==> src/rtl/mcu51_pkg.sv <==
// +-----------------------------------------------------------------------+
// | mcu51_pkg : ALUCode encodings, sequencer commands and FSM states       |
// | Revision  : 1.0                                                        |
// +-----------------------------------------------------------------------+
`default_nettype none

package mcu51_pkg;

  localparam logic [3:0] ALU_INC  = 4'h0;
  localparam logic [3:0] ALU_DEC  = 4'h1;
  localparam logic [3:0] ALU_ADD  = 4'h2;
  localparam logic [3:0] ALU_ADDC = 4'h3;
  localparam logic [3:0] ALU_ORL  = 4'h4;
  localparam logic [3:0] ALU_ANL  = 4'h5;
  localparam logic [3:0] ALU_XRL  = 4'h6;
  localparam logic [3:0] ALU_CPL  = 4'h7;
  localparam logic [3:0] ALU_DA   = 4'h8;
  localparam logic [3:0] ALU_SUBB = 4'h9;
  localparam logic [3:0] ALU_RR   = 4'hA;
  localparam logic [3:0] ALU_RRC  = 4'hB;
  localparam logic [3:0] ALU_RL   = 4'hC;
  localparam logic [3:0] ALU_RLC  = 4'hD;

  localparam logic [4:0] CMD_MUL = 5'h10;
  localparam logic [4:0] CMD_DIV = 5'h11;

  typedef enum logic [1:0] {
    ST_IDLE = 2'd0,
    ST_MUL  = 2'd1,
    ST_DIV  = 2'd2
  } state_t;

  // Signed overflow for the add/subtract family; every other code keeps PSW.OV.
  function automatic logic calc_ov(input logic [3:0] code, input logic a7,
                                   input logic b7, input logic r7, input logic ov_in);
    logic ov;
    ov = ov_in;
    if (code == ALU_ADD || code == ALU_ADDC)
      ov = (a7 == b7) && (r7 != a7);
    else if (code == ALU_SUBB)
      ov = (a7 != b7) && (r7 != a7);
    return ov;
  endfunction

endpackage

`default_nettype wire

==> src/rtl/alu_sequencer.sv <==
// +-----------------------------------------------------------------------+
// | alu_sequencer : MCU51 execute-stage ALU controller, MUL/DIV sequencer  |
// | Revision      : 1.0                                                    |
// +-----------------------------------------------------------------------+
`default_nettype none

module alu_sequencer
  import mcu51_pkg::*;
#(
  parameter int ITER = 8
) (
  input  logic       clk,
  input  logic       rst_n,
  input  logic       start,
  input  logic [4:0] cmd,
  input  logic [7:0] op_a,
  input  logic [7:0] op_b,
  input  logic       cy_in,
  input  logic       ac_in,
  input  logic       ov_in,
  output logic [3:0] alu_code,
  output logic [7:0] alu_a,
  output logic [7:0] alu_b,
  output logic       alu_cy,
  output logic       alu_ac,
  input  logic [7:0] alu_result,
  input  logic       alu_carry,
  input  logic       alu_acarry,
  output logic       busy,
  output logic       done,
  output logic [7:0] res_a,
  output logic [7:0] res_b,
  output logic       cy,
  output logic       ac,
  output logic       ov,
  output logic       p,
  output logic       we_a,
  output logic       we_b,
  output logic       we_psw
);

  localparam int CNT_W = (ITER > 1) ? $clog2(ITER) : 1;
  localparam logic [CNT_W-1:0] C_CNT_LAST = CNT_W'(ITER - 1);

  // r_h/r_l/r_m hold H/L/M during MUL and R/Q/D during DIV.
  state_t           r_state;
  logic [7:0]       r_h, r_l, r_m;
  logic [CNT_W-1:0] r_cnt;
  logic [7:0]       r_res_a, r_res_b;
  logic             r_cy, r_ac, r_ov;
  logic             r_done, r_we_a, r_we_b, r_we_psw;

  state_t           w_state;
  logic [7:0]       w_h, w_l, w_m;
  logic [CNT_W-1:0] w_cnt;
  logic [7:0]       w_res_a, w_res_b;
  logic             w_cy, w_ac, w_ov;
  logic             w_done, w_we_a, w_we_b, w_we_psw;

  logic [8:0]       w_mul_sum;
  logic [7:0]       w_mul_h, w_mul_l;
  logic [7:0]       w_div_rsh;
  logic             w_div_take;
  logic [7:0]       w_div_r, w_div_q;

  // MUL step: conditional add of M into H, then shift {c,H,L} right by one.
  assign w_mul_sum = r_l[0] ? {alu_carry, alu_result} : {1'b0, r_h};
  assign w_mul_h   = w_mul_sum[8:1];
  assign w_mul_l   = {w_mul_sum[0], r_l[7:1]};

  // DIV step: restoring division; a shifted-out MSB means R' >= D regardless of borrow.
  assign w_div_rsh  = {r_h[6:0], r_l[7]};
  assign w_div_take = r_h[7] | ~alu_carry;
  assign w_div_r    = w_div_take ? alu_result : w_div_rsh;
  assign w_div_q    = {r_l[6:0], w_div_take};

  always_comb begin
    alu_code = cmd[3:0];
    alu_a    = op_a;
    alu_b    = op_b;
    alu_cy   = cy_in;
    alu_ac   = ac_in;
    case (r_state)
      ST_MUL: begin
        alu_code = ALU_ADD;
        alu_a    = r_h;
        alu_b    = r_m;
        alu_cy   = 1'b0;
        alu_ac   = 1'b0;
      end
      ST_DIV: begin
        alu_code = ALU_SUBB;
        alu_a    = w_div_rsh;
        alu_b    = r_m;
        alu_cy   = 1'b0;
        alu_ac   = 1'b0;
      end
      default: ;
    endcase
  end

  always_comb begin
    w_state  = r_state;
    w_h      = r_h;
    w_l      = r_l;
    w_m      = r_m;
    w_cnt    = r_cnt;
    w_res_a  = r_res_a;
    w_res_b  = r_res_b;
    w_cy     = r_cy;
    w_ac     = r_ac;
    w_ov     = r_ov;
    w_done   = 1'b0;
    w_we_a   = 1'b0;
    w_we_b   = 1'b0;
    w_we_psw = 1'b0;

    case (r_state)
      ST_IDLE: begin
        if (start) begin
          if (cmd == CMD_MUL) begin
            w_state = ST_MUL;
            w_h     = 8'h00;
            w_l     = op_a;
            w_m     = op_b;
            w_cnt   = '0;
          end else if (cmd == CMD_DIV) begin
            if (op_b == 8'h00) begin
              w_done   = 1'b1;
              w_we_psw = 1'b1;
              w_cy     = 1'b0;
              w_ov     = 1'b1;
              w_ac     = ac_in;
            end else begin
              w_state = ST_DIV;
              w_h     = 8'h00;
              w_l     = op_a;
              w_m     = op_b;
              w_cnt   = '0;
            end
          end else if (!cmd[4]) begin
            w_res_a  = alu_result;
            w_cy     = alu_carry;
            w_ac     = alu_acarry;
            w_ov     = calc_ov(cmd[3:0], op_a[7], op_b[7], alu_result[7], ov_in);
            w_done   = 1'b1;
            w_we_a   = 1'b1;
            w_we_psw = 1'b1;
          end else begin
            w_done = 1'b1;
          end
        end
      end

      ST_MUL: begin
        w_h   = w_mul_h;
        w_l   = w_mul_l;
        w_cnt = r_cnt + 1'b1;
        if (r_cnt == C_CNT_LAST) begin
          w_state  = ST_IDLE;
          w_res_a  = w_mul_l;
          w_res_b  = w_mul_h;
          w_cy     = 1'b0;
          w_ov     = (w_mul_h != 8'h00);
          w_ac     = ac_in;
          w_done   = 1'b1;
          w_we_a   = 1'b1;
          w_we_b   = 1'b1;
          w_we_psw = 1'b1;
        end
      end

      ST_DIV: begin
        w_h   = w_div_r;
        w_l   = w_div_q;
        w_cnt = r_cnt + 1'b1;
        if (r_cnt == C_CNT_LAST) begin
          w_state  = ST_IDLE;
          w_res_a  = w_div_q;
          w_res_b  = w_div_r;
          w_cy     = 1'b0;
          w_ov     = 1'b0;
          w_ac     = ac_in;
          w_done   = 1'b1;
          w_we_a   = 1'b1;
          w_we_b   = 1'b1;
          w_we_psw = 1'b1;
        end
      end

      default: w_state = ST_IDLE;
    endcase
  end

  always_ff @(posedge clk or negedge rst_n) begin
    if (!rst_n) begin
      r_state  <= ST_IDLE;
      r_h      <= 8'h00;
      r_l      <= 8'h00;
      r_m      <= 8'h00;
      r_cnt    <= '0;
      r_res_a  <= 8'h00;
      r_res_b  <= 8'h00;
      r_cy     <= 1'b0;
      r_ac     <= 1'b0;
      r_ov     <= 1'b0;
      r_done   <= 1'b0;
      r_we_a   <= 1'b0;
      r_we_b   <= 1'b0;
      r_we_psw <= 1'b0;
    end else begin
      r_state  <= w_state;
      r_h      <= w_h;
      r_l      <= w_l;
      r_m      <= w_m;
      r_cnt    <= w_cnt;
      r_res_a  <= w_res_a;
      r_res_b  <= w_res_b;
      r_cy     <= w_cy;
      r_ac     <= w_ac;
      r_ov     <= w_ov;
      r_done   <= w_done;
      r_we_a   <= w_we_a;
      r_we_b   <= w_we_b;
      r_we_psw <= w_we_psw;
    end
  end

  assign busy   = (r_state != ST_IDLE);
  assign done   = r_done;
  assign res_a  = r_res_a;
  assign res_b  = r_res_b;
  assign cy     = r_cy;
  assign ac     = r_ac;
  assign ov     = r_ov;
  assign p      = ^r_res_a;
  assign we_a   = r_we_a;
  assign we_b   = r_we_b;
  assign we_psw = r_we_psw;

endmodule

`default_nettype wire

==> config.mk <==
export PLATFORM = asap7
export DESIGN_NAME = alu_sequencer
export DESIGN_NICKNAME = d
export VERILOG_FILES = /design/src/rtl/mcu51_pkg.sv /design/src/rtl/alu_sequencer.sv
export SDC_FILE = /design/constraint.sdc
export NUM_CORES = 1
export LEC_CHECK = 0
export ABC_CLOCK_PERIOD_IN_PS = 247
export BUFFER_PORTS_ARGS = -buffer_cell BUFx2_ASAP7_75t_R
export CAP_MARGIN = 20
export CORE_UTILIZATION = 50
export CORNER = BC
export DETAILED_ROUTE_END_ITERATION = 10
export GPL_TIMING_DRIVEN = 0
export HOLD_SLACK_MARGIN = 3.0
export PLACE_DENSITY_LB_ADDON = 0.2
export SYNTH_ARGS = -nofsm -noshare
export SYNTH_HDL_FRONTEND = slang
export SYNTH_SLANG_ARGS = --single-unit
export TNS_END_PERCENT = 50
==> constraint.sdc <==
# times in ps, capacitances in fF
create_clock -name clk -period 247 [get_ports clk]
set_clock_uncertainty 20 [all_clocks]
set_input_delay 49.4 -clock clk [delete_from_list [all_inputs] [get_ports clk]]
set_output_delay 49.4 -clock clk [all_outputs]
set_load 1 [all_outputs]
# Word level (Yosys, flattened, before mapping)
# Index checks and enable logic that the tools add are counted.
# word_totals
regBits	52
elab_cells	141
# classes
n_addsub	1
n_eq_ne	23
n_mux	80
bitwise	2
reduce_logical	21
# op_table
op	n
$mux W8	21
$pmux W8 S3	3
$mux W1	35
$pmux W8 S2	2
$reduce_and A4 Y1	4
$ne A2 B2 Y1 const B	7
$reduce_and A7 Y1	2
$mux W3	4
$ne A3 B3 Y1 const B	4
$eq A5 B5 Y1 const B	2
$mux W2	5
$pmux W1 S2	5
$mux W9	1
$eq A4 B2 Y1 const B	2
$logic_not A8 Y1	1
$pmux W4 S2	1
$reduce_bool A2 Y1	4
$reduce_bool A8 Y1	1
$reduce_xor A8 Y1	1
$pmux W3 S2	1
$reduce_and A6 Y1	1
$eq A4 B4 Y1 const B	1
$pmux W2 S2	1
$add A3 B1 Y3 const B	1
other kinds (15)	17

# Depth between registers and ports, before layout
# Gate-level depths: netlist of run 1.
# logic_depth
ltp_word	9
mapped_depth	8

# Worst setup path after synthesis of run 1
# OpenSTA, ideal clock, no wires.
# synth_timing
path_type	flip-flop to output port
from	register r_state[0]
to	output alu_a[3]
arrival_time_ps	161.9
required_ps	177.6
slack_ps	15.7
path_stages_with_launch	8
path_cell_list	DFFASRHQNx1 -> BUFx4f -> BUFx2 -> BUFx2 -> NAND2x1 -> OA211x2 -> INVx1 -> OA21x2
# synth_between
elab_chain_len	2
elab_cells_between_ends	3
# synth_lines
element	line	rtl
start: declaration	alu_sequencer.sv:46	state_t r_state;
start signal: assignment	alu_sequencer.sv:212	r_state <= w_state;
$eq A2 B2 Y1 or $eq A2 B1 Y1 (tied branches)	alu_sequencer.sv:83	case (r_state)
$pmux W8 S2 *	alu_sequencer.sv:83	
end: declaration	alu_sequencer.sv:22	output logic [7:0] alu_a,
# Mark *: on every way between the ends. The rest lies on a longest branch, timed or not.

# Worst setup path after layout of run 1
# layout_timing
from	register r_state[0]
to	output alu_a[5]
# The elaborated chain is that of the path after synthesis.

==> summary.md, run 1 <==
| Metric | Value |
|---|---|
| Outcome | `complete, but fails checks` |
| Failing checks | `setup timing` |
| CP max FO | `7` |
| Antenna Cells | `0` |
| M4 Wirelength | `~140 µm` |
| Worst hold path type | `input port to flop` |
| Total internal power | `about 1.3 mW` |
| Max-slew headroom | `between 40% and 50%` |
| Layout Utilization | `67.4%` |
| Critical path required time | `~180 ps` |
| Clock-pin slew on the worst setup and hold paths | `approximately 35 ps` |
| Setup violators final | `24` |
| Final Cycle Share | `111%` |
| Unrepaired setup endpoints after global routing | `yes` |
| Top delay family on crit path | `buffers and inverters` |
| DRC | `0` |
| Nature of the critical path startpoint | `flop` |
| Kind of critical path | `flop to output port` |
| GRT Residual Overflow | `0` |
| Crit path DAT | `around 200 ps` |
| Row cnt | `37` |
| GRT Util Overall | `slightly above 10%` |
| Pleak | `between 40 and 50 nW` |
| DP HPWL | `~960 µm` |
| Die Ht | `about 12 µm` |
| GP Congestion | `0.589` |
| Min setup slack post-route | `-26.1 ps` |
| CTS tree | `done` |
| Crit path buf inv count | `5` |
| Synthesized instance count | `between 400 and 500` |
| Initial Util | `a little over half` |
| DP Worst Slack | `-14.5 ps` |
| Synth unique cells | `37` |
| Max stage delay on crit path | `roughly 47 ps` |
| Fmax achieved | `3.66 GHz` |
| Largest net degree at the start of global routing | `53` |
| Cells after DPL | `between 600 and 700` |
| Top Metal Used | `M5` |
| Sw Ratio | `roughly 39%` |
| YS warnings | `1` |
| Number of global-route vias before repair | `4157` |
| Post-Syn Area | `about 53 µm²` |
| Worst-case clock buffer depth | `2` |
| Count of final hold-check violations | `0` |
| Ratio of cells with drive above 1 in the final layout | `~44%` |
| Combinational share of power | `around 60%` |
| Layout area overhead | `29.2%` |
| NumNets Final | `about 600` |
| Worst Tran Pin Value | `about 180 ps` |
| Num CTS Buffers | `5` |
| Worst skew pair latency | `45 ps` |
| First-pass DRT Iterations | `4` |
| DP Area | `~64 µm²` |
| Slowest cell on crit path | `DFFASRHQNx1` |
| Top Ports | `84` |
| M3 wire len | `621 µm` |
| #FFs+latches synth | `52` |
| CP cell instances | `BUFx6f -> BUFx12f -> BUFx12f -> NAND2x1 -> OA211x2 -> INVx1 -> OA21x2 -> BUFx3` |
| Sw power | `roughly 0.83 mW` |
| Maxcap violations | `0` |
| Average wire per standard cell | `between 1.5 and 2 µm` |
| Post-Syn Area per Cell | `0.130 µm²` |
| Crit-path most repeated cell | `BUFx12f` |
| Min Clock Period, post-route | `roughly 270 ps` |
| Sequential share of power | `between 30% and 40%` |
| Core area | `about 100 µm²` |
| Die area | `152 µm²` |
| Share of total power in the clock network | `around 6.7%` |
| Finished Layout Cells | `between 600 and 700` |
| Fill cells | `about 550` |
| Clock Root Buffer | `BUFx2` |
| CTS H-tree depth | `2` |
| PortBufs | `between 70 and 80` |
| First-pass GRT wire length | `between 2000 and 2500 µm` |
| Drt initial violations | `about 120` |
| Setup TNS | `-392 ps` |
| Final WL | `1250 µm` |
| Max-slew violations | `0` |
| Pwr dens | `about 31000 mW/mm²` |
| Worst setup EP type | `output port` |
| Sequential element share of the synthesized area | `between 30% and 40%` |
| Clock sink count | `52` |
| Number of nets with antenna violations after routing | `0` |
| Vias per inst | `between 6 and 7` |
| Wl on M2 | `about 440 µm` |
| Die Wd | `approximately 12 µm` |
| Post-route design area | `approximately 69 µm²` |
| Vias | `approximately 4500` |
| Worst vdd ir | `roughly 0.0083 V` |
-- power by group through the flow --
stage	Combinational (mW)	Sequential (mW)	Clock [mW]
6_report	1.30	0.668	0.140
5_1_grt	1.35	0.679	0.151
4_1_cts	1.25	0.661	0.141
3_5_place_dp	1.12	0.671	0
3_3_place_gp	1.12	0.668	0
2_1_floorplan	0.885	0.645	0
-- sequential cells by signal, summed over array words and instances, names as in the netlist, 2 cells and up --
name     flops
r_l          8
r_cnt        3
res_a        8
r_h          8
r_m          8
res_b        8
r_state      2
-- layout make-up --
cell class	count	area, µm²	share of cell area, %
multi-input cells	274	29.8	43.1
flip-flops and latches	52	19.7	28.6
repair buffers	107	8.72	12.6
plain buffers	25	3.24	4.69
inverters	58	2.60	3.76
tie cells	52	2.27	3.29
well taps	74	2.16	3.13
clock buffers	5	0.365	0.528
clock inverters	2	0.190	0.275
-- what timing repair did --
| action | in CTS | in global routing |
|---|---|---|
| endpoints found under the setup margin | 24 | 41 |
| setup buffers | 8 | 3 |
| pin swaps | 6 | 3 |
| hold buffers | 14 | 0 |
| endpoints found under the hold margin | 14 | 0 |
| resized for setup | 53 | 22 |
| gates cloned | 3 | 0 |
-- cells in the mapped netlist, drive strengths merged --
library cell	number	area (µm²)
AO221	2	0.292
AO32	1	0.117
NAND2	33	2.89
OR2	10	0.875
AND4	4	0.408
OAI21	8	0.933
OR5	3	0.350
AND3	7	0.612
AND5	2	0.233
AND2	20	1.75
MAJ	3	0.394
OAI22	1	0.146
OA22	8	1.17
AOI221	1	0.204
OA31	2	0.437
AOI211	2	0.350
OR4	3	0.306
AOI22	7	1.02
INV	58	2.57
XOR2	2	0.321
XNOR2	7	1.12
OR3	8	0.700
DFFASRHQN	52	19.7
BUF	25	2.08
AO21	39	3.43
NOR3	1	0.160
TIEHI	1	0.0437
NAND3	1	0.160
OA211	31	3.62
OA21	19	1.94
AOI21	28	3.27
NOR2	21	1.84
-- worst paths after layout --
kind                             from  cells after the start       end  slack, ps
setup / recovery           r_state[0]                      8  alu_a[5]        -26
hold reg to reg              res_b[4]                      1  res_b[4]         20
min in group asynchronous       rst_n                      1  res_b[2]         10
hold / removal                op_b[1]                      3    r_m[1]          8
max in group asynchronous       rst_n                      1  r_cnt[1]        156
setup reg to reg           r_state[1]                      9        cy         -5
-- logic make-up (layout without fill, tap and decap cells) --
family,count (synthesis),count (layout),synth area share [%]
AOI/OAI and AO/OA,149,149,31.7
and+or+nand+nor,113,113,19.2
buffers and inverters,83,197,8.70
DFF,52,52,36.9
xor gates and xnor gates,9,9,2.70
adders and majority gates,3,3,0.737
other,1,52,0.0819
-- worst reg2reg max path, stage delays in order (launching register included) --
cell and delay [ps]:
DFFASRHQNx1 47, BUFx6f 17, XNOR2x2 37, BUFx6f 20
OA22x2 20, BUFx6f 16, OA21x2 21, INVx2 10
AND4x1 22, AO21x2 12
-- per-stage QoR --
stage          total power [mW]  hold WS [ps]
3_3_place_gp               1.78          19.2
6_report                   2.11          7.86
2_1_floorplan              1.53          12.5
3_5_place_dp               1.80          19.6
4_1_cts                    2.05          7.83
5_1_grt                    2.18          4.73
-- metal layers --
metal / track usage, % / up-vias
M1: - / 1679
M2: 23.7 / 2423
M3: 20.7 / 332
M4: 2.72 / 60
M5: 2.52 / 0
M6: 0 / 0
M7: 0 / -
-- placed cells by master (no fill, tap or decap), types with 10 or more instances in the layout --
cell / n
OR2x2: 10
AO21x1: 38
INVx1: 54
BUFx2: 90
BUFx3: 25
BUFx6f: 15
OA21x2: 19
NAND2x1: 32
TIEHIx1: 52
DFFASRHQNx1: 52
NOR2x1: 13
AOI21x1: 28
AND2x2: 16
OA211x2: 31
Power figures use the tool's default switching activity.
==> inputs of run 2 (changes only) <==
Settings changed: ABC_AREA set to 1.
==> summary.md, run 2 <==
| Metric | Value |
|---|---|
| Outcome | `complete, but fails checks (unchanged)` |
| Failing checks | `setup timing (unchanged)` |
| Largest net degree at the start of global routing | `53 (unchanged)` |
| Layout area overhead | `25.7% (was 29.2%)` |
| Most frequent cell after synthesis | `INVx1 (unchanged)` |
| Clock sink count | `52 (unchanged)` |
| Max-slew headroom | `42.6% (was 45.1%)` |
| YS warnings | `1 (unchanged)` |
| Max-slew violations | `0 (unchanged)` |
| Largest cells by area after synthesis | `DFFASRHQNx1 36%, NAND2x1 7.5%, NOR2x1 7.4% (was DFFASRHQNx1 37%, OA211x2 6.8%, AO21x1 6.2%)` |
| Average wire per standard cell | `1.87 µm (was 1.93 µm)` |
| Fill cells | `615 (was 551)` |
| DRC | `0 (unchanged)` |
| Worst-case clock buffer depth | `2 (unchanged)` |
| Multi-input logic area | `29.5 µm² (was 29.8 µm²)` |
| Setup TNS | `-744 ps (was -392 ps)` |
| Commonest non-fill, non-tap cell in the layout | `INVx1 (was BUFx2)` |
| CTS tree | `done (unchanged)` |
| M4 Wirelength | `135 µm (was 144 µm)` |
| Die Wd | `12.5 µm (was 12.3 µm)` |
| Die area | `155 µm² (was 152 µm²)` |
| Die Ht | `12.5 µm (was 12.3 µm)` |
| Worst skew pair latency | `44 ps (was 45 ps)` |
| Kind of critical path | `flop to output port (unchanged)` |
| Synthesized instance count | `434 (was 410)` |
| GRT Util Overall | `9.97% (was 10.2%)` |
| Clock-pin slew on the worst setup and hold paths | `34 ps (was 35 ps)` |
| NumNets Final | `629 (was 612)` |
| Unrepaired setup endpoints after global routing | `yes (unchanged)` |
| Worst Tran Pin Value | `184 ps (was 176 ps)` |
| Antenna Cells | `0 (unchanged)` |
| Maxcap violations | `0 (unchanged)` |
| Setup crit end | `alu_b[3] (was alu_a[5])` |
| DP HPWL | `953 µm (was 957 µm)` |
| Fmax achieved | `3.62 GHz (was 3.66 GHz)` |
| Sequential element share of the synthesized area | `36.1% (was 36.9%)` |
| Min setup slack post-route | `-29.6 ps (was -26.1 ps)` |
| Pleak | `36.0 nW (was 40.9 nW)` |
| Critical path required time | `178 ps (about the same)` |
| CTS H-tree depth | `2 (unchanged)` |
| Sequential cell area | `19.7 µm² (unchanged)` |
| Yosys top cell area share | `36.1% (was 36.9%)` |
| Min Clock Period, post-route | `277 ps (was 273 ps)` |
| Reg2Reg Setup Slack | `-14 ps (was -5 ps)` |
| Layout Utilization | `64.3% (was 67.4%)` |
| GRT Residual Overflow | `0 (unchanged)` |
| Critical path startpoint | `r_state[1] (was r_state[0])` |
| Pwr dens | `36300 mW/mm² (was 30500 mW/mm²)` |
| Most frequent cells in the layout | `76 x INVx1, 74 x BUFx2, 52 x DFFASRHQNx1, 52 x TIEHIx1, 46 x NAND2x1 (was 90 x BUFx2, 54 x INVx1, 52 x DFFASRHQNx1, 52 x TIEHIx1, 38 x AO21x1)` |
| Reg-to-reg endpoint | `r_h[5] (was cy)` |
| CP max FO | `5 (was 7)` |
| PortBufs | `82 (was 79)` |
| Synth cell count leaders | `76 x INVx1, 52 x DFFASRHQNx1, 47 x NAND2x1 (was 56 x INVx1, 52 x DFFASRHQNx1, 38 x AO21x1)` |
| Setup violators final | `46 (was 24)` |
| Cells on worst reg2reg path | `10 (was 9)` |
| #FFs+latches synth | `52 (unchanged)` |
| Worst vdd ir | `0.0155 V (was 0.00828 V)` |
| Worst r2r src | `r_state[1] (unchanged)` |
| M3 wire len | `625 µm (was 621 µm)` |
| Number of global-route vias before repair | `4095 (was 4157)` |
| Ratio of cells with drive above 1 in the final layout | `34.6% (was 44.3%)` |
| Crit path DAT | `207 ps (was 204 ps)` |
| Final Power | `2.50 mW (was 2.11 mW)` |
| Count of final hold-check violations | `0 (unchanged)` |
| Hold WS | `6.90 ps (was 7.86 ps)` |
| Number of nets with antenna violations after routing | `0 (unchanged)` |
| Post-synth ARST share | `100% (unchanged)` |
| Num CTS Buffers | `5 (unchanged)` |
| First-pass GRT wire length | `1960 µm (was 2020 µm)` |
| First-pass DRT Iterations | `3 (was 4)` |
| Core area | `107 µm² (was 102 µm²)` |
| Drt initial violations | `117 (was 122)` |
| Row cnt | `38 (was 37)` |
| GP Congestion | `0.597 (was 0.589)` |
| Top_reg_cell synth | `DFFASRHQNx1 (unchanged)` |
| Clock Root Buffer | `BUFx2 (unchanged)` |
| Top Ports | `84 (unchanged)` |
| Wl on M2 | `437 µm (unchanged)` |
| Final WL | `1250 µm (about the same)` |
| Final Cycle Share | `112% (was 111%)` |
| Initial Util | `51.1% (was 52.1%)` |
| Post-Syn Area per Cell | `0.126 µm² (was 0.130 µm²)` |
| Synth unique cells | `34 (was 37)` |
| Nature of the critical path startpoint | `flop (unchanged)` |
| Synth area leader | `DFFASRHQNx1 (unchanged)` |
| Worst setup EP type | `output port (unchanged)` |
| Vias | `4379 (was 4494)` |
| Post-Syn Area | `54.7 µm² (was 53.4 µm²)` |
| Vias per inst | `6.55 (was 6.92)` |
| Worst hold path type | `input port to flop (unchanged)` |
[run 2: cell families (layout without fill, tap and decap cells)]
family / Yosys count / after routing / synth area share (%)
buf+inv: 102 / 210 / 10.0
other cells: 1 / 52 / 0.0800
compound gates: 128 / 128 / 26.2
simple gates: 141 / 141 / 24.7
flops: 52 / 52 / 36.1
xor+xnor: 10 / 10 / 2.93
[run 2: power breakdown]
group / switching [mW] / internal, mW / leakage, nW
clock network: 0.103 / 0.0417 / 0.386
registers: 0.115 / 0.522 / 5.99
logic: 0.868 / 0.846 / 29.6
total: 1.09 / 1.41 / 36.0
[run 2: layout make-up]
cell class	instances	area share [%]
multi-input combinational	279	43.0
tap	76	3.23
timing repair buffer	102	12.0
sequential	52	28.7
inverter	85	5.77
buffer	15	3.12
clock buffer	7	0.743
tie	52	3.31
clock inverter	1	0.149
[run 2: worst max-delay path, stage by stage, from the launching register on]
cell,delay [ps]
DFFASRHQNx1,57
BUFx3,21
NAND2x2,11
NAND2x2,14
BUFx6f,18
BUFx12f,13
AO21x1,15
BUFx3,13
[run 2: repair_timing]
action | CTS | global route
endpoints found under the hold margin | 1 | 0
endpoints found under the setup margin | 23 | 45
gates cloned | 1 | 1
resized for setup | 33 | 20
pin swaps | 5 | 13
hold buffers | 1 | 0
setup buffers | 13 | 4
[run 2: worst min-delay path by stage]
| stage | cells after the start | startpoint | endpoint | slack (ps) |
|---|---|---|---|---|
| 6_report | 4 | alu_acarry | ac | 7 |
| 5_1_grt | 4 | alu_acarry | ac | 5 |
| 4_1_cts | 3 | cmd[3] | r_state[0] | 6 |
| 3_5_place_dp | 1 | r_l[6] | r_l[6] | 18 |
| 3_3_place_gp | 1 | r_cnt[2] | r_cnt[2] | 18 |
| 2_1_floorplan | 0 | rst_n | ac | 12 |
[run 2: through the flow]
step | instance area [µm²] | std cells | worst slack [ps]
after detailed placement | 65.1 | 643 | -25.7
after global routing | 68.7 | 669 | -37.1
final | 68.7 | 669 | -29.6
after global placement | 65.1 | 643 | -23.6
after floorplan | 56.9 | 485 | 6.35
after CTS | 67.9 | 664 | -28.3
[run 2: metal layers]
metal	vias up	share of wire, %	track usage (%)
M7	-	0	0
M6	0	0	0
M5	0	4.3	2.67
M4	61	11	2.76
M3	306	50	20.7
M2	2368	35	22.4
M1	1644	-	-
==> inputs of run 3 (changes only) <==
Settings changed: ABC_CLOCK_PERIOD_IN_PS 247 to not set, HOLD_SLACK_MARGIN 3.0 to 10.0, SETUP_SLACK_MARGIN set to 15.0.
==> summary.md, run 3 (synthesis gave the netlist of run 2 again) <==
| Metric | Value |
|---|---|
| Outcome | `complete, but fails checks (unchanged)` |
| Failing checks | `setup timing (unchanged)` |
| GRT Residual Overflow | `0 (unchanged)` |
| First-pass DRT Iterations | `3 (unchanged)` |
| Setup violators final | `25 (was 46)` |
| CTS H-tree depth | `2 (unchanged)` |
| Number of global-route vias before repair | `4288 (was 4095)` |
| Largest net degree at the start of global routing | `53 (unchanged)` |
| Worst hold path type | `input port to async pin (was input port to flop)` |
| First-pass GRT wire length | `2070 µm (was 1960 µm)` |
| PortBufs | `82 (unchanged)` |
| Sequential share of power | `23.8% (was 25.5%)` |
| Die Ht | `12.5 µm (unchanged)` |
| Max-slew headroom | `40.3% (was 42.6%)` |
| NumNets Final | `666 (was 629)` |
| Ratio of cells with drive above 1 in the final layout | `39.6% (was 34.6%)` |
| Clock Root Buffer | `BUFx2 (unchanged)` |
| Sw Ratio | `42.4% (was 43.5%)` |
| CP max FO | `5 (unchanged)` |
| Critical path startpoint | `r_state[1] (unchanged)` |
| Min setup slack post-route | `-29.5 ps (was -29.6 ps)` |
| Layout area overhead | `34.0% (was 25.7%)` |
| Worst-case clock buffer depth | `2 (unchanged)` |
| DP HPWL | `952 µm (was 953 µm)` |
| Final Power | `2.67 mW (was 2.50 mW)` |
| Combinational share of power | `70.1% (was 68.7%)` |
| Worst vdd ir | `0.0181 V (was 0.0155 V)` |
| Layout Utilization | `68.5% (was 64.3%)` |
| Vias | `4634 (was 4379)` |
| Critical path required time | `178 ps (about the same)` |
| Top Ports | `84 (unchanged)` |
| Share of total power in the clock network | `6.0% (was 5.8%)` |
| Nature of the critical path startpoint | `flop (unchanged)` |
| Core area | `107 µm² (unchanged)` |
| CTS tree | `done (unchanged)` |
| Num CTS Buffers | `5 (unchanged)` |
| Worst skew pair latency | `45 ps (was 44 ps)` |
| Row cnt | `38 (unchanged)` |
| GP Congestion | `0.610 (was 0.597)` |
| Maxcap violations | `0 (unchanged)` |
| Sw power | `1.13 mW (was 1.09 mW)` |
| Max-slew violations | `0 (unchanged)` |
| Die Wd | `12.5 µm (unchanged)` |
| Antenna Cells | `0 (unchanged)` |
| Unrepaired setup endpoints after global routing | `yes (unchanged)` |
| Commonest non-fill, non-tap cell in the layout | `BUFx2 (was INVx1)` |
| Die area | `155 µm² (unchanged)` |
| Most frequent cells in the layout | `82 x BUFx2, 75 x INVx1, 55 x BUFx3, 52 x DFFASRHQNx1, 52 x TIEHIx1 (was 76 x INVx1, 74 x BUFx2, 52 x DFFASRHQNx1, 52 x TIEHIx1, 46 x NAND2x1)` |
| Total internal power | `1.54 mW (was 1.41 mW)` |
| Count of final hold-check violations | `0 (unchanged)` |
| Kind of critical path | `flop to output port (unchanged)` |
| Vias per inst | `6.57 (was 6.55)` |
| Final Cycle Share | `112% (about the same)` |
| Clock sink count | `52 (unchanged)` |
| GRT Util Overall | `10.5% (was 9.97%)` |
| Crit path DAT | `207 ps (about the same)` |
| Min Clock Period, post-route | `277 ps (about the same)` |
| Number of nets with antenna violations after routing | `0 (unchanged)` |
| Average wire per standard cell | `1.89 µm (was 1.87 µm)` |
| Worst r2r src | `r_state[0] (was r_state[1])` |
| DRC | `0 (unchanged)` |
| Pwr dens | `36500 mW/mm² (was 36300 mW/mm²)` |
| Final WL | `1330 µm (was 1250 µm)` |
| Clock-pin slew on the worst setup and hold paths | `32 ps (was 34 ps)` |
| Initial Util | `51.1% (unchanged)` |
| Worst Tran Pin Value | `191 ps (was 184 ps)` |
| Drt initial violations | `87 (was 117)` |
| Fmax achieved | `3.62 GHz (about the same)` |
| Worst setup EP type | `output port (unchanged)` |
| Pleak | `41.0 nW (was 36.0 nW)` |
[run 3: cell count changes in the layout (fill, tap and decap cells not counted), sizes merged]
cell  delta
BUF     +37
INV      -1
[run 3: worst max-delay path: stages (launching register included)]
cell	delay, ps
DFFASRHQNx1	55
INVx2	14
NAND2x2	12
NAND2x2	19
INVx3	10
BUFx6f	15
AO221x1	22
BUFx3	14
[run 3: path summary, 6_finish.rpt]
| path | endpoint | slack (ps) | cells past startpoint |
|---|---|---|---|
| max | alu_a[5] | -30 | 7 |
| min | r_m[0] | 7 | 1 |
| max reg2reg | r_h[2] | -0.3 | 11 |
| min reg2reg | r_l[4] | 19 | 1 |
| max in group asynchronous | r_l[0] | 152 | 1 |
| min in group clk | r_l[6] | 13 | 4 |
[run 3: what timing repair did]
action,in CTS,in global routing
pin swaps,25,15
setup endpoints to repair,53,64
hold endpoints to repair,12,2
setup buffers,26,7
cloned,6,1
hold buffers,13,2
resized for setup,81,9
[run 3: final cells by class]
type | count | area [µm²]
fillers | 561 | 33.7
multi-input cells | 279 | 30.4
flip-flops and latches | 52 | 19.7
repair buffers | 137 | 11.6
inverters | 85 | 3.98
plain buffers | 17 | 2.32
tie cells | 52 | 2.27
well taps | 76 | 2.22
clock buffers | 7 | 0.671
[run 3: metrics by stage]
step	setup TNS [ps]	cells	hold WS, ps	setup slack (ps)	area, µm²
2_1_floorplan	0	485	12.5	14.6	57.0
3_3_place_gp	-139	643	17.6	-10.4	65.2
3_5_place_dp	-168	643	18.0	-12.2	65.2
4_1_cts	-437	695	10.7	-24.7	72.0
5_1_grt	-706	705	10.0	-34.0	73.2
6_report	-528	705	6.74	-29.5	73.2
[run 3: per-layer routing]
layer,track usage [%],wire (µm)
M2,23.8,447
M3,21.7,667
M4,2.53,151
M5,3.46,64
M6,0,0
M7,0,0
[run 3: power groups by stage]
stage	sequential (mW)	clock, mW	combinational, mW
finish	0.637	0.161	1.87
CTS	0.637	0.161	1.83
detailed placement	0.652	0	1.55
global placement	0.649	0	1.53
floorplan	0.639	0	1.23
global route	0.646	0.170	1.94
